$ cat src/rtl/pc_sequencer_pkg.sv
// pc_sequencer_pkg: shared constants and FSM state type for the fetch-side
// PC/NPC sequencer.
//   DEF_ADDR_W      - default PC/NPC/target width
//   DEF_INSTR_BYTES - default sequential fetch increment
//   DEF_RESET_PC    - default PC after reset
//   state_t         - sequencer FSM states (RUN, HOLD_PEND)
package pc_sequencer_pkg;

  localparam int unsigned DEF_ADDR_W      = 32;
  localparam int unsigned DEF_INSTR_BYTES = 4;
  localparam logic [31:0] DEF_RESET_PC    = 32'h0000_0000;

  typedef enum logic {
    ST_RUN       = 1'b0,
    ST_HOLD_PEND = 1'b1
  } state_t;

endpackage

$ cat src/rtl/pc_sequencer_if.sv
// pc_sequencer_if: branch-decision inputs and fetch-address/squash outputs of
// the PC/NPC sequencer.
//   master : drives le, j, ex_valid, ta, n_bit; observes pc, npc, squashes
//   slave  : the sequencer itself
// Build option: ALIGN_CHECK_EN adds the misalign_trap signal.
interface pc_sequencer_if #(
  parameter int unsigned ADDR_W = 32
);
  logic              le;
  logic              j;
  logic              ex_valid;
  logic [ADDR_W-1:0] ta;
  logic              n_bit;
  logic [ADDR_W-1:0] pc;
  logic [ADDR_W-1:0] npc;
  logic              flush_if;
  logic              nullify_ds;
  logic              redirect_pend;
`ifdef ALIGN_CHECK_EN
  logic              misalign_trap;
`endif

  modport master (
    output le, j, ex_valid, ta, n_bit,
`ifdef ALIGN_CHECK_EN
    input  misalign_trap,
`endif
    input  pc, npc, flush_if, nullify_ds, redirect_pend
  );

  modport slave (
    input  le, j, ex_valid, ta, n_bit,
`ifdef ALIGN_CHECK_EN
    output misalign_trap,
`endif
    output pc, npc, flush_if, nullify_ds, redirect_pend
  );
endinterface

$ cat src/rtl/pc_sequencer_pc_npc_reg.sv
// pc_npc_reg: PC/NPC register pair.
//   clk, rst_n : clock, asynchronous active-low reset
//   adv        : sequential advance (pc <= npc, npc <= npc + INSTR_BYTES)
//   load       : redirect (pc <= target, npc <= target + INSTR_BYTES); wins over adv
//   target     : redirect address
//   pc, npc    : current and next fetch address
// Increments wrap modulo 2^ADDR_W.
module pc_npc_reg #(
  parameter int unsigned       ADDR_W      = 32,
  parameter logic [ADDR_W-1:0] RESET_PC    = '0,
  parameter int unsigned       INSTR_BYTES = 4
) (
  input  logic              clk,
  input  logic              rst_n,
  input  logic              adv,
  input  logic              load,
  input  logic [ADDR_W-1:0] target,
  output logic [ADDR_W-1:0] pc,
  output logic [ADDR_W-1:0] npc
);

  localparam logic [ADDR_W-1:0] INC = ADDR_W'(INSTR_BYTES);

  always_ff @(posedge clk or negedge rst_n) begin
    if (!rst_n) begin
      pc  <= RESET_PC;
      npc <= RESET_PC + INC;
    end else if (load) begin
      pc  <= target;
      npc <= target + INC;
    end else if (adv) begin
      pc  <= npc;
      npc <= npc + INC;
    end
  end

endmodule

$ cat src/rtl/pc_sequencer.sv
// pc_sequencer: fetch-side PC/NPC sequencer downstream of the condition handler.
//   clk, rst_n : pipeline clock, asynchronous active-low reset
//   bus        : pc_sequencer_if.slave
//     le         advance enable (0 = stall, hold everything)
//     j/ex_valid jump decision and its qualifier from EX
//     ta/n_bit   branch target and nullify bit from EX
//     pc/npc     fetch address pair
//     flush_if   squash IF/ID next edge (combinational from the applied redirect)
//     nullify_ds squash ID/EX next edge (delay slot nullified)
//     redirect_pend a taken branch is held awaiting le
// Build option: ALIGN_CHECK_EN adds misalign_trap, pulsed on an applied redirect
// whose target has non-zero low bits. Target low bits are always forced to 00.
module pc_sequencer
  import pc_sequencer_pkg::*;
#(
  parameter int unsigned       ADDR_W      = DEF_ADDR_W,
  parameter logic [ADDR_W-1:0] RESET_PC    = ADDR_W'(DEF_RESET_PC),
  parameter int unsigned       INSTR_BYTES = DEF_INSTR_BYTES
) (
  input  logic           clk,
  input  logic           rst_n,
  pc_sequencer_if.slave  bus
);

  localparam logic [ADDR_W-1:0] ALIGN_MASK = ~ADDR_W'(3);

  state_t            state;
  logic [ADDR_W-1:0] pend_ta;
  logic              pend_n;
  logic              redirect_pend_q;

  logic              take;
  logic              holding;
  logic              apply;
  logic [ADDR_W-1:0] sel_ta;
  logic              sel_n;
  logic [ADDR_W-1:0] target;
  logic [ADDR_W-1:0] pc_q;
  logic [ADDR_W-1:0] npc_q;

  // While a redirect is pending, the latched copy is the only source; a fresh
  // take in the release cycle belongs to the wrong-path instruction being flushed.
  always_comb begin
    take    = bus.j & bus.ex_valid;
    holding = (state == ST_HOLD_PEND);
    apply   = bus.le & (holding | take);
    sel_ta  = holding ? pend_ta : bus.ta;
    sel_n   = holding ? pend_n  : bus.n_bit;
    target  = sel_ta & ALIGN_MASK;
  end

  always_ff @(posedge clk or negedge rst_n) begin
    if (!rst_n) begin
      state           <= ST_RUN;
      pend_ta         <= '0;
      pend_n          <= 1'b0;
      redirect_pend_q <= 1'b0;
    end else begin
      case (state)
        ST_RUN: begin
          if (!bus.le && take) begin
            state           <= ST_HOLD_PEND;
            pend_ta         <= bus.ta;
            pend_n          <= bus.n_bit;
            redirect_pend_q <= 1'b1;
          end
        end
        ST_HOLD_PEND: begin
          if (bus.le) begin
            state           <= ST_RUN;
            redirect_pend_q <= 1'b0;
          end
        end
        default: begin
          state           <= ST_RUN;
          redirect_pend_q <= 1'b0;
        end
      endcase
    end
  end

  pc_npc_reg #(
    .ADDR_W      (ADDR_W),
    .RESET_PC    (RESET_PC),
    .INSTR_BYTES (INSTR_BYTES)
  ) u_pc_npc_reg (
    .clk    (clk),
    .rst_n  (rst_n),
    .adv    (bus.le),
    .load   (apply),
    .target (target),
    .pc     (pc_q),
    .npc    (npc_q)
  );

  assign bus.pc            = pc_q;
  assign bus.npc           = npc_q;
  assign bus.flush_if      = apply;
  assign bus.nullify_ds    = apply & sel_n;
  assign bus.redirect_pend = redirect_pend_q;
`ifdef ALIGN_CHECK_EN
  assign bus.misalign_trap = apply & (|sel_ta[1:0]);
`endif

endmodule

$ cat src/flat_wrapper.sv
// flat-port wrapper written by rule: the top's interface ports become plain ports
module pc_sequencer_flat import pc_sequencer_pkg::*;
#(
  parameter int unsigned       ADDR_W      = DEF_ADDR_W,
  parameter logic [ADDR_W-1:0] RESET_PC    = ADDR_W'(DEF_RESET_PC),
  parameter int unsigned       INSTR_BYTES = DEF_INSTR_BYTES
)
  (clk, rst_n, bus_le, bus_j, bus_ex_valid, bus_ta, bus_n_bit, bus_pc, bus_npc, bus_flush_if, bus_nullify_ds, bus_redirect_pend);
  pc_sequencer_if #(.ADDR_W(ADDR_W)) bus_i ();
  input  logic clk;
  input  logic rst_n;
  input wire logic [$bits(bus_i.le)-1:0] bus_le;
  input wire logic [$bits(bus_i.j)-1:0] bus_j;
  input wire logic [$bits(bus_i.ex_valid)-1:0] bus_ex_valid;
  input wire logic [$bits(bus_i.ta)-1:0] bus_ta;
  input wire logic [$bits(bus_i.n_bit)-1:0] bus_n_bit;
  output wire logic [$bits(bus_i.pc)-1:0] bus_pc;
  output wire logic [$bits(bus_i.npc)-1:0] bus_npc;
  output wire logic [$bits(bus_i.flush_if)-1:0] bus_flush_if;
  output wire logic [$bits(bus_i.nullify_ds)-1:0] bus_nullify_ds;
  output wire logic [$bits(bus_i.redirect_pend)-1:0] bus_redirect_pend;
  assign bus_i.le = bus_le;
  assign bus_i.j = bus_j;
  assign bus_i.ex_valid = bus_ex_valid;
  assign bus_i.ta = bus_ta;
  assign bus_i.n_bit = bus_n_bit;
  assign bus_pc = bus_i.pc;
  assign bus_npc = bus_i.npc;
  assign bus_flush_if = bus_i.flush_if;
  assign bus_nullify_ds = bus_i.nullify_ds;
  assign bus_redirect_pend = bus_i.redirect_pend;
  pc_sequencer #(.ADDR_W(ADDR_W), .RESET_PC(RESET_PC), .INSTR_BYTES(INSTR_BYTES)) u_core (.clk(clk), .rst_n(rst_n), .bus(bus_i));
endmodule
$ cat config.mk
export PLATFORM = asap7
export DESIGN_NAME = pc_sequencer_flat
export DESIGN_NICKNAME = d
export VERILOG_FILES = /design/src/rtl/pc_sequencer_pkg.sv /design/src/rtl/pc_sequencer_if.sv /design/src/rtl/pc_sequencer_pc_npc_reg.sv /design/src/rtl/pc_sequencer.sv /design/src/flat_wrapper.sv
export SDC_FILE = /design/constraint.sdc
export NUM_CORES = 1
export LEC_CHECK = 0
export BUFFER_PORTS_ARGS = -buffer_cell BUFx2_ASAP7_75t_R
export CAP_MARGIN = 20
export CORE_AREA = 1 1 15.5 15.7
export CORNER = TC
export DETAILED_ROUTE_END_ITERATION = 7
export DIE_AREA = 0 0 16.5 16.7
export GPL_ROUTABILITY_DRIVEN = 1
export HOLD_SLACK_MARGIN = 2.0
export PLACE_DENSITY = 0.74
export SETUP_SLACK_MARGIN = 15.0
export SLEW_MARGIN = 20
export SYNTH_ARGS = -nofsm -noshare
export SYNTH_HDL_FRONTEND = slang
export SYNTH_HIERARCHICAL = 1
export SYNTH_MINIMUM_KEEP_SIZE = 0
export SYNTH_SLANG_ARGS = --single-unit
$ cat constraint.sdc
# times in ps, capacitances in fF
create_clock -name clk -period 450 [get_ports clk]
set_input_delay 45 -clock clk [delete_from_list [all_inputs] [get_ports clk]]
set_output_delay 45 -clock clk [all_outputs]
set_load 5 [all_outputs]
$ cat asap7_excerpts/config.mk
# From asap7/config.mk (excerpt)
# The design's config.mk overrides what is set with ?=.
export DONT_USE_CELLS          = *x1p*_ASAP7* *xp*_ASAP7*
export DONT_USE_CELLS          += SDF* ICG*
export PLACE_DENSITY ?= 0.60
export MIN_ROUTING_LAYER       ?= M2
export MIN_CLK_ROUTING_LAYER   ?= M4
export MAX_ROUTING_LAYER       ?= M7
$ cat asap7_excerpts/tech.lef
# From asap7/lef/asap7_tech_1x_201209.lef (excerpt)
LAYER M2
  TYPE ROUTING ;
  DIRECTION HORIZONTAL ;
  WIDTH 0.018 ;
  PITCH 0.045 0.036 ;
END M2
LAYER M3
  TYPE ROUTING ;
  DIRECTION VERTICAL ;
  PITCH 0.036 ;
  WIDTH 0.018 ;
END M3
LAYER M4
  TYPE ROUTING ;
  DIRECTION HORIZONTAL ;
  PITCH 0.048 ;
  WIDTH 0.024 ;
END M4
LAYER M5
  TYPE ROUTING ;
  DIRECTION VERTICAL ;
  PITCH 0.048 ;
  WIDTH 0.024 ;
END M5
LAYER M6
  TYPE ROUTING ;
  DIRECTION HORIZONTAL ;
  PITCH 0.064 ;
  WIDTH 0.032 ;
END M6
LAYER M7
  TYPE ROUTING ;
  DIRECTION VERTICAL ;
  PITCH 0.064 ;
  WIDTH 0.032 ;
  TYPE ROUTING ;
  DIRECTION VERTICAL ;
END M7
# From asap7/lef/asap7sc7p5t_28_R_1x_220121a.lef (excerpt)
SITE asap7sc7p5t
  CLASS CORE ;
  SIZE 0.054 BY 0.270 ;
END asap7sc7p5t
$ cat asap7_excerpts/setRC.tcl
# From asap7/setRC.tcl (excerpt)
# kohm/um and fF/um, for estimates until the routed wires are extracted.
set_layer_rc -layer M2 -resistance 4.62311E-02 -capacitance 1.84542E-01
set_layer_rc -layer M3 -resistance 3.63251E-02 -capacitance 1.53955E-01
set_layer_rc -layer M4 -resistance 2.03083E-02 -capacitance 1.89434E-01
set_layer_rc -layer M5 -resistance 1.93005E-02 -capacitance 1.71593E-01
set_layer_rc -layer M6 -resistance 1.18619E-02 -capacitance 1.76146E-01
set_layer_rc -layer M7 -resistance 1.25311E-02 -capacitance 1.47030E-01
set_wire_rc -signal -resistance 3.23151E-02 -capacitance 1.73323E-01
set_wire_rc -clock -resistance 5.13971E-02 -capacitance 1.44549E-01
$ cat asap7_excerpts/cells.lib
/* Parts of the Liberty data used for synthesis and timing (excerpt, values as in the source). It
   holds, for a selection of cell families, the type with the most instances after synthesis of run
   1. It also covers part of the worst setup path after synthesis of run 1. Some of that path's arcs
   have their delay table, with only the index points near the path's slews and loads. Further
   tables are examples, with their first few index points only. All files have the units and
   conditions of the first. Other cells, attributes and tables are omitted. */
/* asap7/lib/NLDM/asap7sc7p5t_AO_RVT_TT_nldm_211120.lib.gz */
library (asap7sc7p5t_AO_RVT_TT_nldm_211120) {
  delay_model : table_lookup;
  capacitive_load_unit (1,ff);
  leakage_power_unit : "1pW";
  time_unit : "1ps";
  voltage_unit : "1V";
  nom_temperature : 25;
  nom_voltage : 0.7;
  operating_conditions (PVT_0P7V_25C) {
    process : 1;
    temperature : 25;
    voltage : 0.7;
  }
  lu_table_template (delay_template_7x7_x1) {
    variable_1 : input_net_transition;
    variable_2 : total_output_net_capacitance;
  }
  power_lut_template (power_template_7x7_x1) {
    variable_1 : input_transition_time;
    variable_2 : total_output_net_capacitance;
  }
  cell (AO21x1_ASAP7_75t_R) {
    area : 0.08748;
    leakage_power () {
      value : 121.333;
    }
    pin (Y) {
      direction : output;
      function : "(A1 * A2) + (B)";
      internal_power () {
        related_pin : "B";
        when : "(!A1 * !A2)";
        rise_power (power_template_7x7_x1) {
          index_1 ("5, 10");
          index_2 ("0.72, 1.44, 2.88");
          values ( \
            "0.101072, 0.105126, 0.108445", \
            "0.096912, 0.100737, 0.104178" \
          );
        }
      }
    }
    pin (A1) {
      direction : input;
      capacitance : 0.556025;
    }
    pin (A2) {
      direction : input;
      capacitance : 0.57002;
    }
    pin (B) {
      direction : input;
      capacitance : 0.570737;
    }
  }
  cell (AOI21x1_ASAP7_75t_R) {
    area : 0.11664;
    pin (Y) {
      direction : output;
      function : "(!A1 * !B) + (!A2 * !B)";
      timing () {
        related_pin : "A2";
        timing_sense : negative_unate;
        timing_type : combinational;
        cell_rise (delay_template_7x7_x1) {
          index_1 ("10, 20");
          index_2 ("0.36, 0.72");
          values ( \
            "10.205, 11.6247", \
            "12.4691, 14.1163" \
          );
        }
      }
    }
    pin (A1) {
      direction : input;
      capacitance : 1.11252;
    }
    pin (A2) {
      direction : input;
      capacitance : 0.963289;
    }
    pin (B) {
      direction : input;
      capacitance : 1.13437;
    }
  }
}
/* asap7/lib/NLDM/asap7sc7p5t_INVBUF_RVT_TT_nldm_220122.lib.gz */
library (asap7sc7p5t_INVBUF_RVT_TT_nldm_211120) {
  lu_table_template (delay_template_7x7_x1) {
    variable_1 : input_net_transition;
    variable_2 : total_output_net_capacitance;
  }
  cell (BUFx6f_ASAP7_75t_R) {
    area : 0.1458;
    pin (Y) {
      direction : output;
      function : "A";
      timing () {
        related_pin : "A";
        timing_sense : positive_unate;
        timing_type : combinational;
        cell_rise (delay_template_7x7_x1) {
          index_1 ("20, 40");
          index_2 ("5.76, 11.52");
          values ( \
            "22.1322, 26.3731", \
            "27.1907, 31.4782" \
          );
        }
      }
    }
    pin (A) {
      direction : input;
      capacitance : 1.20287;
    }
  }
  cell (INVx1_ASAP7_75t_R) {
    area : 0.04374;
    leakage_power () {
      value : 51.1588;
    }
    pin (Y) {
      direction : output;
      function : "!A";
    }
    pin (A) {
      direction : input;
      capacitance : 0.619928;
    }
  }
  cell (INVx3_ASAP7_75t_R) {
    area : 0.0729;
    pin (Y) {
      direction : output;
      function : "!A";
      timing () {
        related_pin : "A";
        timing_sense : negative_unate;
        timing_type : combinational;
        cell_fall (delay_template_7x7_x1) {
          index_1 ("10, 20");
          index_2 ("1.44, 2.88, 5.76");
          values ( \
            "6.43062, 8.34563, 11.4836", \
            "8.38607, 10.9878, 14.9703" \
          );
        }
      }
    }
    pin (A) {
      direction : input;
      capacitance : 1.76686;
    }
  }
}
/* asap7/lib/NLDM/asap7sc7p5t_OA_RVT_TT_nldm_211120.lib.gz */
library (asap7sc7p5t_OA_RVT_TT_nldm_211120) {
  lu_table_template (delay_template_7x7_x1) {
    variable_1 : input_net_transition;
    variable_2 : total_output_net_capacitance;
  }
  cell (OA21x2_ASAP7_75t_R) {
    area : 0.10206;
    pin (Y) {
      direction : output;
      function : "(A1 * B) + (A2 * B)";
      timing () {
        related_pin : "A1";
        timing_sense : positive_unate;
        timing_type : combinational;
        cell_fall (delay_template_7x7_x1) {
          index_1 ("10, 20, 40, 80");
          index_2 ("2.88, 5.76, 11.52");
          values ( \
            "28.5936, 34.3381, 44.4101", \
            "31.1131, 36.8611, 46.9376", \
            "35.7356, 41.5246, 51.5884", \
            "42.8197, 48.804, 59.0562" \
          );
        }
      }
    }
    pin (A1) {
      direction : input;
      capacitance : 0.554684;
    }
    pin (A2) {
      direction : input;
      capacitance : 0.584891;
    }
    pin (B) {
      direction : input;
      capacitance : 0.572654;
    }
  }
}
/* asap7/lib/NLDM/asap7sc7p5t_SEQ_RVT_TT_nldm_220123.lib */
library (asap7sc7p5t_SEQ_RVT_TT_nldm_220123) {
  lu_table_template (delay_template_7x7) {
    variable_1 : input_net_transition;
    variable_2 : total_output_net_capacitance;
  }
  power_lut_template (passive_power_template_7x1) {
    variable_1 : input_transition_time;
  }
  cell (DFFASRHQNx1_ASAP7_75t_R) {
    area : 0.37908;
    leakage_power () {
      value : 288.555;
    }
    pin (QN) {
      direction : output;
      function : "IQN";
      timing () {
        related_pin : "CLK";
        timing_sense : non_unate;
        timing_type : rising_edge;
        cell_rise (delay_template_7x7) {
          index_1 ("5, 10, 20");
          index_2 ("0.72, 1.44");
          values ( \
            "51.286, 56.4726", \
            "53.0107, 58.1956", \
            "56.3661, 61.5683" \
          );
        }
      }
    }
    pin (CLK) {
      direction : input;
      capacitance : 0.462899;
      internal_power () {
        when : "(!D * !RESETN * !SETN * !QN)";
        rise_power (passive_power_template_7x1) {
          index_1 ("5, 10, 20");
          values ( \
            "0.267014, 0.264108, 0.259228" \
          );
        }
      }
    }
    pin (D) {
      direction : input;
      capacitance : 0.561679;
    }
    pin (RESETN) {
      direction : input;
      capacitance : 0.73979;
    }
    pin (SETN) {
      direction : input;
      capacitance : 1.07945;
    }
    ff (IQN,IQNN) {
      clear : "!SETN";
      clocked_on : "CLK";
      next_state : "!D";
      preset : "!RESETN";
    }
  }
}
/* asap7/lib/NLDM/asap7sc7p5t_SIMPLE_RVT_TT_nldm_211120.lib.gz */
library (asap7sc7p5t_SIMPLE_RVT_TT_nldm_211120) {
  lu_table_template (delay_template_7x7_x1) {
    variable_1 : input_net_transition;
    variable_2 : total_output_net_capacitance;
  }
  cell (AND2x2_ASAP7_75t_R) {
    area : 0.08748;
    leakage_power () {
      value : 149.786;
    }
    pin (Y) {
      direction : output;
      function : "(A * B)";
    }
    pin (A) {
      direction : input;
      capacitance : 0.483326;
    }
    pin (B) {
      direction : input;
      capacitance : 0.526322;
    }
  }
  cell (OR3x1_ASAP7_75t_R) {
    area : 0.08748;
    pin (Y) {
      direction : output;
      function : "(A) + (B) + (C)";
      timing () {
        related_pin : "C";
        timing_sense : positive_unate;
        timing_type : combinational;
        cell_fall (delay_template_7x7_x1) {
          index_1 ("5, 10, 20");
          index_2 ("1.44, 2.88, 5.76");
          values ( \
            "31.5357, 37.4773, 47.77", \
            "32.6708, 38.621, 48.8835", \
            "34.7543, 40.6799, 50.9759" \
          );
        }
      }
    }
    pin (A) {
      direction : input;
      capacitance : 0.591509;
    }
    pin (B) {
      direction : input;
      capacitance : 0.553062;
    }
    pin (C) {
      direction : input;
      capacitance : 0.553348;
    }
  }
}
# After elaboration in Yosys (flattened, before gate mapping)

Cells that the tools add are included.

$add $sub $neg: 2
Eq/ne operators: 2
Muxes and demuxes: 12
Bitwise operators: 5
Reduce and logical (&&, ||, !) cells: 5

Operators by type and width:

| cell                                                                     | number |
|---|---|
| 32-bit 2-to-1 mux                                                        | 5 |
| 32-bit by 3-bit adder with 32-bit output (second input constant)         | 2 |
| 1-bit 2-to-1 mux                                                         | 5 |
| 1-bit case mux with 2 select lines                                       | 2 |
| 2-bit AND reduction                                                      | 2 |
| 1-bit AND                                                                | 3 |
| 2-bit by 1-bit inequality test with 1-bit output (second input constant) | 1 |
| 2-bit inequality test (second input constant)                            | 1 |
| 2-bit nonzero test                                                       | 1 |
| 1-bit logical AND                                                        | 1 |
| 1-bit logical NOT                                                        | 1 |
| 1-bit inverter                                                           | 1 |
| 1-bit bitwise OR                                                         | 1 |

Flip-flop bits (word level): 99
Input port bits: 38
Output and inout port bits: 67
Word-level logic and storage cells: 32

# Longest topological paths before layout

Gate-level depths: netlist of run 1.

Word-level depth: 4
Mapped depth: 13
Gate-level depth less buffers: 9

# Cells and area by module

Netlist of run 1, hierarchy kept.

By module, submodules not included:

| module       | times used | cells each | area each (um2) | seq. area each (um2) |
|---|---|---|---|---|
| pc_npc_reg   | 1          | 475        | 62.227          | 24.261 |
| pc_sequencer | 1          | 219        | 28.723          | 12.510 |

# Worst setup path after synthesis of run 1

No wires, ideal clock.

Kind: register to register
Start point: register u_core.state, in the netlist u_core/holding
End point: register u_core.u_pc_npc_reg.npc[28]
Setup time: 23.2 ps
Arrival: 402.6 ps
Required time: 426.8 ps
Slack: 24.1 ps
Cell stages (with the launch flop): 13
Path buffers: 4
Period minus slack after synthesis: 425.9 ps
Cells stage by stage: DFFASRHQNx1 -> BUFx6f -> INVx3 -> BUFx2 -> OA21x2 -> BUFx6f -> OR3x1 -> AOI22x1 -> AND4x1 -> BUFx2 -> AND4x1 -> XNOR2x2 -> AOI21x1

Cells in the longest elaborated chain, start to end: 3
Elaborated cells on any way between the ends: 6
Classes of those cells: add/sub: 1; mux: 2; bitwise: 2; reduce/logical: 1

RTL lines:

| item                                                           | RTL line                      | RTL |
|---|---|---|
| start, declared                                                | pc_sequencer.sv:27            | `state_t state;` |
| start signal, assigned                                         | pc_sequencer.sv:54            | `state <= ST_RUN;` |
| start signal, assigned                                         | pc_sequencer.sv:62            | `state <= ST_HOLD_PEND;` |
| start signal, assigned                                         | pc_sequencer.sv:70            | `state <= ST_RUN;` |
| 1-bit bitwise OR *                                             | pc_sequencer.sv:46            | `apply = bus.le & (holding \| take);` |
| 1-bit AND *                                                    | pc_sequencer.sv:46            |  |
| via bus_flush_if                                               | flat_wrapper.sv:19            | `output wire logic [$bits(bus_i.flush_if)-1:0] bus_flush_if;` |
| 32-bit 2-to-1 mux / 2-bit nonzero test (equally long branches) | -                             |  |
| end signal, assigned                                           | pc_sequencer_pc_npc_reg.sv:27 | `npc <= RESET_PC + INC;` |
| end signal, assigned                                           | pc_sequencer_pc_npc_reg.sv:30 | `npc <= target + INC;` |
| end signal, assigned                                           | pc_sequencer_pc_npc_reg.sv:33 | `npc <= npc + INC;` |
| end, declared                                                  | pc_sequencer_pc_npc_reg.sv:19 | `output logic [ADDR_W-1:0] npc` |

The timed path passes the listed nets; every way through them passes the cells marked *.
A chain may end at the register's enable or synchronous reset.

# Worst setup path in the final report of run 1

Start point: register u_core.state, in the netlist u_core/holding
End point: register u_core.u_pc_npc_reg.npc[30]

Cells in the longest elaborated chain, start to end: 3
Elaborated cells on any way between the ends: 6
Classes of those cells: add/sub: 1; mux: 2; bitwise: 2; reduce/logical: 1

RTL lines:

| item                                     | RTL line                      | RTL |
|---|---|---|
| 32-bit 2-to-1 mux                        | pc_sequencer.sv:47            | `sel_ta = holding ? pend_ta : bus.ta;` |
| via u_core.sel_ta[2]                     | pc_sequencer.sv:35            | `logic [ADDR_W-1:0] sel_ta;` |
| 32-bit by 3-bit adder with 32-bit output | pc_sequencer_pc_npc_reg.sv:30 |  |
| 32-bit 2-to-1 mux                        | pc_sequencer_pc_npc_reg.sv:28 | `end else if (load) begin` |

The timed path passes the listed nets, and every way through them passes these cells.

# The excerpt's cells in the synthesized netlist of run 1

Instances and area:

| library cell     | number | total area (um2) |
|---|---|---|
| INVx1            | 104    | 4.549 |
| DFFASRHQNx1      | 97     | 36.771 |
| AO21x1           | 77     | 6.736 |
| AND2x2           | 66     | 5.774 |
| OA21x2           | 38     | 3.878 |
| AOI21x1          | 15     | 1.750 |
| OR3x1            | 12     | 1.050 |
| BUFx6f           | 6      | 0.875 |
| INVx3            | 1      | 0.073 |
| other types (32) | 278    | 29.495 |
| all cells        | 694    | 90.950 |

# Worst setup path after synthesis of run 1, arc by arc

No wires, ideal clock.

Kind: register to register
Launch clock arrival: 0.0 ps

Arc by arc:

| library cell | timing arc | edges        | input slew (ps) | load (fF) | cell delay (ps) |
|---|---|---|---|---|---|
| DFFASRHQNx1  | CLK to QN  | rise to rise | 0.0             | 1.20      | 53.0 |
| BUFx6f       | A to Y     | rise to rise | 23.9            | 9.37      | 25.8 |
| INVx3        | A to Y     | rise to fall | 18.2            | 4.24      | 12.3 |
| BUFx2        | A to Y     | fall to fall | 13.8            | 5.50      | 29.4 |
| OA21x2       | A1 to Y    | fall to fall | 22.8            | 8.36      | 42.1 |
| BUFx6f       | A to Y     | fall to fall | 33.9            | 7.35      | 28.8 |
| OR3x1        | C to Y     | fall to fall | 13.8            | 2.06      | 36.0 |
| AOI22x1      | B2 to Y    | fall to rise | 21.3            | 1.12      | 17.8 |
| AND4x1       | D to Y     | rise to rise | 21.6            | 1.74      | 37.9 |
| BUFx2        | A to Y     | rise to rise | 23.5            | 7.40      | 35.8 |
| AND4x1       | C to Y     | rise to rise | 36.1            | 0.97      | 36.1 |
| XNOR2x2      | A to Y     | rise to fall | 17.6            | 0.96      | 36.6 |
| AOI21x1      | A2 to Y    | fall to rise | 10.4            | 0.56      | 11.1 |

Arrival: 402.6 ps
Required time: 426.8 ps
Slack: 24.1 ps

==> impl_results.md, run 1 <==
* Status: finished clean
* Pins Over Slew Limit at 0
* Multi-input logic area at 45.43 um2
* Power per cell area at 8195 nW/um2
* Post-route antenna net violation count at 0
* Via density at a little under 7
* Post-synth ARST share at 100.0%
* Commonest cells after routing, fill and taps aside: BUFx2, INVx1, DFFASRHQNx1, TIEHIx1, AO21x1
* Period utilization at 93.20%
* Max Fclk at 2384 MHz
* Routed vias at roughly 6700
* Placement Setup Slack at 38.95 ps
* Fin. Hold Viols at 0
* Max Buffers Root-to-Sink at 2
* DRT iter0 DRCs at 182
* Setup ws final at 30.61 ps
* Post-Layout Cell Count at 989
* Post-synth cell types at 41
* CP Capture Type: flop
* Total negative slack at 0 ps
* Register area at 36.77 um2
* NumNets Final at 915
* Setup Buffers After CTS at 0
* Reg2Reg Setup Slack at 31 ps
* Register area share after synthesis at between 40% and 50%
* Largest net degree at the start of global routing at 64
* Initial DRT Pass Iterations at 4
* Clk sinks at slightly below 100
* Static Leak at between 70 and 80 nW
* DRC at 0
* Vias in the first global route at between 5000 and 6000
* Avg Cell Area, Syn at 0.1311 um2
* Delay-heaviest family, CP: simple AND/OR/NAND/NOR gates
* Crit path kind: reg2reg
* CTS root buf: BUFx4
* Number of core rows at 54
* XOR/XNOR Fraction of Synth Area at 3.527%
* Compound-gate portion of the synthesized area at 21.53%
* Core Region at 211.0 um2
* Largest family of logic cells by synthesized area: simple AND/OR/NAND/NOR gates
* Mapped Area at slightly above 90 um2
* Area after DPL at about 100 um2
* WL final at slightly below 2 mm
* # Max-Cap Violations at 0
* Worst-path maximum fanout at 63
* Post-synthesis register bit count at 97
* Worst skew pair latency at 68 ps
* Max incr delay on CP at 73 ps
* Worst-Margin Slew at ~150 ps
* First-pass GRT wire length at 3.054 mm
* Routability congestion estimate at 0.5423
* Clock transition at the registers of the reported paths at 29 ps
* Boundary Pins at 105
* Post-synthesis adder-cell area fraction at 0%
* Post-Syn Instances at 694
* Fin area at 105.1 um2
* CP required at 499 ps
* Unrepaired setup endpoints after global routing: no
* Cts bufs inserted at 9
* DIE WIDTH at about 17 um
* Port buffer count at 102
* CP max stage cell: DFFASRHQNx1
* Max_slew headroom at 53.46%
* Filler Cell Count at 1195
* # H-tree levels at 3
* Fin Clk Skew at a little over 5 ps
* Cells after DPL at ~970
* Die Height at around 17 um
* Share of cells above drive strength 1 at 35.19%
* Worst path bufs/invs at 2
* Peak VDD IR at 0.002032 V
* Global route total overflow at 0
* CTS tree: built
* Worst min-delay path class: in2async
* CP arrival at roughly 470 ps
* Post-DP HPWL at 1.440 mm
* Area Growth Syn to Fin at 15.58%
* Tmin final at between 400 and 500 ps
* Ant. Diodes at 0
* Die area at 275.6 um2
* Main flop type after synthesis: DFFASRHQNx1
* Crit-path cells: BUFx6f, AND2x2, AO21x1, NAND3x1, AOI22x1, AND4x1, BUFx3, AND4x1, XNOR2x2, AO21x1
* Routed len/inst at roughly 2 um
* Worst Setup Start Kind: flop
* Initial core utilization at 43.10%
* Simple-Gate Fraction of Synth Area at 24.90%
* GRT Overall Usage at 8.661%
* Endpoints failing setup at 0
* Yosys warns at 34
## Yosys cell counts, types with 3 or more instances
library cell / instances / area [um2]
AND2x2: 66 / 5.774
AND3x1: 24 / 2.100
AND4x1: 44 / 4.491
AO21x1: 77 / 6.736
AO21x2: 28 / 2.858
AOI21x1: 15 / 1.750
AOI221x1: 3 / 0.6124
AOI22x1: 7 / 1.021
BUFx2: 24 / 1.750
BUFx3: 8 / 0.6998
BUFx4f: 5 / 0.5832
BUFx6f: 6 / 0.8748
DFFASRHQNx1: 97 / 36.77
INVx1: 104 / 4.549
NAND2x1: 52 / 4.549
NAND3x1: 7 / 1.123
NOR2x1: 14 / 1.225
NOR3x1: 4 / 0.6415
OA211x2: 5 / 0.5832
OA21x2: 38 / 3.878
OAI21x1: 6 / 0.6998
OR2x2: 8 / 0.6998
OR3x1: 12 / 1.050
XNOR2x2: 11 / 1.764
XOR2x2: 9 / 1.443
## cell families after synthesis
kind of cell	Yosys count
AO/OA/AOI/OAI	188
XOR/XNOR	20
buffers and inverters	149
flip-flops	97
other	3
AND/OR/NAND/NOR	237
## through the flow
| step | util [%] | total power, mW | hold slack [ps] |
|---|---|---|---|
| 6_report | 49.82 | 0.8615 | 3.689 |
| 5_1_grt | 49.82 | 0.8918 | 3.762 |
| 4_1_cts | 49.82 | 0.8639 | 6.616 |
| 3_5_place_dp | 49.04 | 0.7272 | 59.11 |
| 3_3_place_gp | 49.04 | 0.7245 | 58.16 |
| 2_1_floorplan | - | 0.6424 | 18.33 |
## final cells by class
| class | count | area share [%] |
|---|---|---|
| clock buffers | 13 | 1.345 |
| clock inverters | 2 | 0.1526 |
| tie cells | 99 | 4.119 |
| multi-input cells | 445 | 43.22 |
| repair buffers | 119 | 8.710 |
| inverters | 106 | 4.480 |
| flip-flops and latches | 97 | 34.98 |
| well taps | 108 | 2.996 |
## routing by layer
layer  routed length, um  global-route usage [%]  share of wire [%]  vias to the layer above
M4                   206                   2.521                 10                       55
M2                   801                   22.47                 41                     3730
M1                     -                       -                  -                     2562
M5                    45                   2.123                2.3                        0
M6                     0                       0                  0                        0
M3                   911                   15.74                 46                      385
M7                     0                       0                  0                        -
## report_power, final
part           internal, mW  switching (mW)  total, mW
sequential            0.288          0.0401      0.328
combinational         0.166           0.226      0.392
clock                0.0573          0.0844      0.142
## worst paths after layout
check / to / depth (start not counted) / start
worst max-delay path: u_core/u_pc_npc_reg/npc[30]$_DFFE_PN0P_ / 10 / u_core/holding$_DFF_PN0_
worst min-delay path: u_core/u_pc_npc_reg/pc[12]$_DFFE_PN0P_ / 2 / rst_n
worst max register to register: u_core/u_pc_npc_reg/npc[30]$_DFFE_PN0P_ / 10 / u_core/holding$_DFF_PN0_
worst min register to register: u_core/u_pc_npc_reg/pc[24]$_DFFE_PN0P_ / 1 / u_core/u_pc_npc_reg/pc[24]$_DFFE_PN0P_
max in group asynchronous: u_core/u_pc_npc_reg/npc[26]$_DFFE_PN0P_ / 3 / rst_n
min in group clk: u_core/pend_ta[15]$_DFFE_PN0P_ / 3 / bus_ta[15]
## what timing repair did
item	in CTS	in global routing
resized for setup	0	0
hold buffers	1	0
setup endpoints to repair	0	0
endpoints found under the hold margin	36	0
## state kept, by name (all words and copies together) (netlist names)
register                  count
u_core/bus.redirect_pend      1
u_core/holding                1
u_core/pend_n                 1
u_core/pend_ta               30
u_core/u_pc_npc_reg/npc      32
u_core/u_pc_npc_reg/pc       32
No activity file was read; power rests on OpenSTA's default activity.
==> run 2: changes to the inputs <==
--- a/config.mk
+++ b/config.mk
@@ -13,7 +13,7 @@
 export DIE_AREA = 0 0 16.5 16.7
 export GPL_ROUTABILITY_DRIVEN = 1
 export HOLD_SLACK_MARGIN = 2.0
-export PLACE_DENSITY = 0.74
+export PLACE_DENSITY = 0.77
 export SETUP_SLACK_MARGIN = 15.0
 export SLEW_MARGIN = 20
 export SYNTH_ARGS = -nofsm -noshare
==> constraint.sdc (replaced) <==
# times in ps, capacitances in fF
create_clock -name clk -period 380 [get_ports clk]
set_input_delay 38 -clock clk [delete_from_list [all_inputs] [get_ports clk]]
set_output_delay 38 -clock clk [all_outputs]
set_load 5 [all_outputs]
==> run 2 against run 1 <==
  * Critical path type unchanged
  * Fmax rose by 12%
  * Largest cell class unchanged
  * Count of clock-buffer cells in the layout did not move
  * Worst hold slack improved by 0.46 ps
  * Combinational power rose by 31%
  * Design area rose by 10%
  * Register-to-register slack got worse by 25 ps
  * Cell count rose by 10%
  * Largest power group unchanged
  * Critical path depth rose by 2
  * Die area did not move
  * Routed wire length rose by 7.1%
  * Global-route usage rose by 0.67 points
==> impl_results.md, run 2 (same netlist as run 1, synthesis figures left out) <==
* Routed vias at 7208
* Total negative slack at 0 ps
* Fin Clk Skew at a little over 5 ps
* Period utilization at 98.64%
* Vias in the first global route at roughly 6500
* GRT Overall Usage at under 10%
* Crit-path cells: BUFx6f, INVx5, BUFx6f, AO21x1, NAND3x1, AOI22x1, AND4x2, BUFx6f, BUFx6f, AND3x1, XNOR2x2, AO21x1
* Max_slew headroom at a little under half
* Core Region at 211.0 um2
* Max Buffers Root-to-Sink at 2
* Via density at 6.625
* Port buffer count at 102
* DR WL M3 at approximately 1.0 mm
* WL final at 2.104 mm
* DR WL M4 at 241 um
* Die Height at 16.70 um
* Die area at 275.6 um2
* # H-tree levels at 3
* Clock transition at the registers of the reported paths at between 20 and 30 ps
* Post-DP HPWL at 1.519 mm
* Endpoints failing setup at 0
* Cts bufs inserted at 9
* Wire length on M2 at 798 um
* Routability congestion estimate at ~0.55
* Worst-Margin Slew at 169.1 ps
* Commonest non-fill, non-tap cell in the layout: BUFx2
* First-pass GRT wire length at 3.287 mm
* Crit path kind: reg2reg
* Post-route antenna net violation count at 0
* NumNets Final at 1014
* Pins Over Slew Limit at 0
* Static Leak at 87.64 nW
* Initial core utilization at between 40% and 50%
* CP max stage cell: DFFASRHQNx1
* Share of cells above drive strength 1 at a little over two fifths
* Max Fclk at 2668 MHz
* Routed len/inst at roughly 1.9 um
* Number of core rows at 54
* # Max-Cap Violations at 0
* Commonest cells after routing, fill and taps aside: BUFx2, INVx1, DFFASRHQNx1, TIEHIx1, AO21x1
* Crit path top cell by count: BUFx6f
* CTS tree: built
* Worst Setup Start Kind: flop
* Area Growth Syn to Fin at 27.24%
* DRT iter0 DRCs at 232
* Largest net degree at the start of global routing at 54
* CTS root buf: BUFx4
* Boundary Pins at approximately 110
* Status: finished clean
* Worst skew pair latency at 68 ps
* Unrepaired setup endpoints after global routing: yes
* DIE WIDTH at 16.50 um
* Worst-path maximum fanout at 26
* Global route total overflow at 0
* Clk sinks at 97
* CP arrival at ~440 ps
* Worst min-delay path class: in2reg
* Filler Cell Count at 1109
* DRC at 0
* Top flop regs: u_core/u_pc_npc_reg/npc (32), u_core/u_pc_npc_reg/pc (32), u_core/pend_ta (30)
* Ant. Diodes at 0
* Tmin final at 374.8 ps
* PnR Total Power at 1.072 mW
* Power per cell area at 9265 nW/um2
* CP required at 445 ps
* Fin. Hold Viols at 0
* Peak VDD IR at 0.002438 V
* CP Capture Type: flop
* Initial DRT Pass Iterations at 3
* Max incr delay on CP at around 64 ps
-- run 2: repair_timing --
| action | in CTS | in global routing |
|---|---|---|
| cloned | 6 | 0 |
| setup endpoints to repair | 24 | 22 |
| hold endpoints to repair | 58 | 11 |
| setup buffers | 4 | 6 |
| gates resized for setup | 29 | 7 |
| hold buffers | 16 | 9 |
| pin swaps | 20 | 10 |
-- run 2: critical path: cells and delay by family (launching register included) --
family | cells | cell delay, ps
buffers and inverters | 5 | 105
AND/OR/NAND/NOR | 3 | 87
AO/OA/AOI/OAI | 3 | 73
flip-flops | 1 | 64
XOR/XNOR | 1 | 35
-- run 2: layer usage --
| layer | track usage [%] | part of all wire [%] | up-vias |
|---|---|---|---|
| M6 | 0 | 0 | 0 |
| M4 | 2.796 | 11 | 60 |
| M5 | 2.533 | 2.5 | 0 |
| M1 | - | - | 2761 |
| M3 | 17.65 | 48 | 445 |
| M2 | 23.00 | 38 | 3942 |
| M7 | 0 | 0 | - |
-- run 2: layout make-up --
type,count,area [um2],share of cell area [%]
multi-input cells,446,46.41,40.10
flip-flops and latches,97,36.77,31.78
repair buffers,217,18.75,16.20
inverters,106,4.739,4.095
tie cells,99,4.330,3.742
well taps,108,3.149,2.721
clock buffers,13,1.414,1.222
clock inverters,2,0.1604,0.1386
-- run 2: final timing paths --
check	start	endpoint	slack (ps)	cells after the start
setup / recovery	u_core/holding$_DFF_PN0_	u_core/u_pc_npc_reg/npc[14]$_DFFE_PN0P_	5	12
hold / removal	bus_ta[18]	u_core/pend_ta[18]$_DFFE_PN0P_	4	3
setup reg to reg	u_core/holding$_DFF_PN0_	u_core/u_pc_npc_reg/npc[14]$_DFFE_PN0P_	5	12
hold reg to reg	u_core/u_pc_npc_reg/pc[29]$_DFFE_PN0P_	u_core/u_pc_npc_reg/pc[29]$_DFFE_PN0P_	57	1
max in group asynchronous	rst_n	u_core/pend_ta[22]$_DFFE_PN0P_	251	4
min in group asynchronous	rst_n	u_core/u_pc_npc_reg/pc[3]$_DFFE_PN0P_	13	3
-- run 2: where the power goes --
group          switching (mW)  internal, mW
Sequential             0.0476         0.341
Clock                   0.101        0.0679
Combinational           0.281         0.235
Total                   0.429         0.643
-- run 2: through the flow --
step	cell area [um2]	worst slack, ps	instances	util (%)	hold WS [ps]
global route	115.7	-1.882	1088	54.84	2.057
CTS	114.2	7.122	1073	54.13	2.029
floorplan	95.53	-18.44	790	-	11.33
detailed placement	109.3	-22.60	1032	51.81	58.67
global placement	109.3	-16.67	1032	51.81	58.18
finish	115.7	5.180	1088	54.84	4.149
==> run 3: changes to the inputs <==
==> constraint.sdc (replaced) <==
# times in ps, capacitances in fF
create_clock -name clk -period 380 [get_ports clk]
set_input_delay 76 -clock clk [delete_from_list [all_inputs] [get_ports clk]]
set_output_delay 76 -clock clk [all_outputs]
set_load 0.5 [all_outputs]
==> run 3 against run 2 <==
  * Register-to-register slack is essentially flat
  * Cell count is 0.28% higher
  * First-iteration DRC count shrank 20%
  * Sequential power hardly changed
  * Design area up 1.8%
  * Clock power about the same
  * Combinational power shrank 15%
  * Critical endpoint unchanged
  * Critical path depth is 1 lower
==> impl_results.md, run 3 (same netlist as run 1, synthesis figures left out) <==
* DIE WIDTH at about 17 um
* Largest net degree at the start of global routing at 37
* Int Power at approximately 0.65 mW
* Via density at 6.657
* Core Region at about 210 um2
* Worst skew pair latency at 67 ps
* Commonest non-fill, non-tap cell in the layout: INVx1
* Worst-Margin Slew at 138.5 ps
* GRT Overall Usage at 9.394%
* Commonest cells after routing, fill and taps aside: INVx1, BUFx2, DFFASRHQNx1, TIEHIx1, BUFx3
* Initial DRT Pass Iterations at 4
* Switch share at 34.95%
* Routed vias at 7263
* Fin Clk Skew at 4.903 ps
* Fin area at between 100 and 150 um2
* Crit path kind: reg2reg
* DRT iter0 DRCs at roughly 190
* Cts bufs inserted at 9
* Post-route antenna net violation count at 0
* Worst Setup Start Kind: flop
* Power per cell area at about 8500 nW/um2
* Die Height at 16.70 um
* Max Fclk at 2661 MHz
* PnR Total Power at 1.000 mW
* Clk sinks at 97
* Share of cells above drive strength 1 at 43.74%
* DRC at 0
* Max Buffers Root-to-Sink at 2
* Routed len/inst at 1.911 um
* Endpoints failing setup at 0
* Unrepaired setup endpoints after global routing: yes
* CP arrival at about 440 ps
* Static Leak at 92.16 nW
* Hold_buf cts at 0
* Die area at ~280 um2
* Area after DPL at around 110 um2
* Tmin final at 375.8 ps
* Number of core rows at between 50 and 60
* Pins Over Slew Limit at 0
* Final core occ at between 50% and 60%
* Max_slew headroom at 56.72%
* CTS root buf: BUFx4
* Switch Pwr at 0.3495 mW
* WL final at 2.085 mm
* NumNets Final at 1017
* Area Growth Syn to Fin at 29.50%
* Top flop regs: u_core/u_pc_npc_reg/npc (32), u_core/u_pc_npc_reg/pc (32), u_core/pend_ta (30)
* Ant. Diodes at 0
* Period utilization at 98.91%
* Final Hold Slack at 16.57 ps
* Flop pwr share at just under 40%
* CP Capture Type: flop
* Initial core utilization at 43.10%
* First-pass GRT wire length at 3.313 mm
* Fin. Hold Viols at 0
* Worst-path maximum fanout at 9
* Post-DP HPWL at 1.525 mm
* CTS tree: built
* CP required at 443 ps
* Vias in the first global route at 6610
* Worst min-delay path class: in2async
* Status: finished clean
* Total negative slack at 0 ps
* Routability congestion estimate at between 0.5 and 0.6
* # Max-Cap Violations at 0
* Port buffer count at approximately 100
* Logic pwr share at between 40% and 50%
* Global route total overflow at 0
* # H-tree levels at 3
* Boundary Pins at 105
* Peak VDD IR at 0.002450 V
* Clock transition at the registers of the reported paths at 28 ps
* Clock power frac at between 10% and 20%
## run 3: cell types whose count changed in the layout (fill, tap and decap cells not counted), sizes merged
cell	change
BUF	+1
INV	+2
## run 3: critical path, cell delays in order (launching register included)
cell and delay [ps]:
DFFASRHQNx1 76, INVx3 15, OA21x2 33, BUFx6f 24
BUFx6f 17, OR2x2 24, NAND2x1 14, AND4x2 47
BUFx3 32, AND3x1 30, XNOR2x2 36, AO21x1 21
## run 3: area by class of cell
class	instances	area, um2
tap	108	3.149
fill	1066	93.22
tie	99	4.330
multi-input combinational	446	46.82
clock buffer	11	1.298
clock inverter	4	0.3208
sequential	97	36.77
timing repair buffer	220	20.35
inverter	106	4.739
## run 3: power groups by stage
stage	logic (mW)	clock network (mW)	registers (mW)
2_1_floorplan	0.286	0	0.389
3_3_place_gp	0.412	0	0.396
3_5_place_dp	0.415	0	0.396
4_1_cts	0.435	0.173	0.390
5_1_grt	0.462	0.180	0.394
6_report	0.439	0.171	0.390
## run 3: per-stage QoR
step / setup WS, ps / cells
after floorplan: -15.24 / 790
after global placement: -33.15 / 1044
after detailed placement: -35.12 / 1044
after CTS: 6.864 / 1080
after global routing: -3.301 / 1091
final: 4.150 / 1091
## run 3: final timing paths
| path | start | end | slack [ps] | cells past startpoint |
|---|---|---|---|---|
| max reg2reg | u_core/holding$_DFF_PN0_ | u_core/u_pc_npc_reg/npc[14]$_DFFE_PN0P_ | 4 | 11 |
| min reg2reg | u_core/u_pc_npc_reg/pc[29]$_DFFE_PN0P_ | u_core/u_pc_npc_reg/pc[29]$_DFFE_PN0P_ | 57 | 1 |
| max | u_core/holding$_DFF_PN0_ | u_core/u_pc_npc_reg/npc[14]$_DFFE_PN0P_ | 4 | 11 |
| min in group clk | bus_ta[11] | u_core/pend_ta[11]$_DFFE_PN0P_ | 39 | 3 |
| max in group asynchronous | rst_n | u_core/u_pc_npc_reg/npc[17]$_DFFE_PN0P_ | 253 | 2 |
| min | rst_n | u_core/pend_ta[29]$_DFFE_PN0P_ | 17 | 1 |
## run 3: what timing repair did
action | in CTS | in global routing
endpoints found under the setup margin | 22 | 20
setup buffers | 15 | 12
pin swaps | 22 | 13
cloned | 6 | 0
resized for setup | 47 | 5
## run 3: per-layer routing
metal  vias to the layer above  global-route usage (%)  wire, um
M6                           0                       0         0
M7                           -                       0         0
M2                        3903                   23.55       777
M4                          57                   2.637       264
M5                           0                   2.445        54
M3                         538                   17.67       989
M1                        2765                       -         -
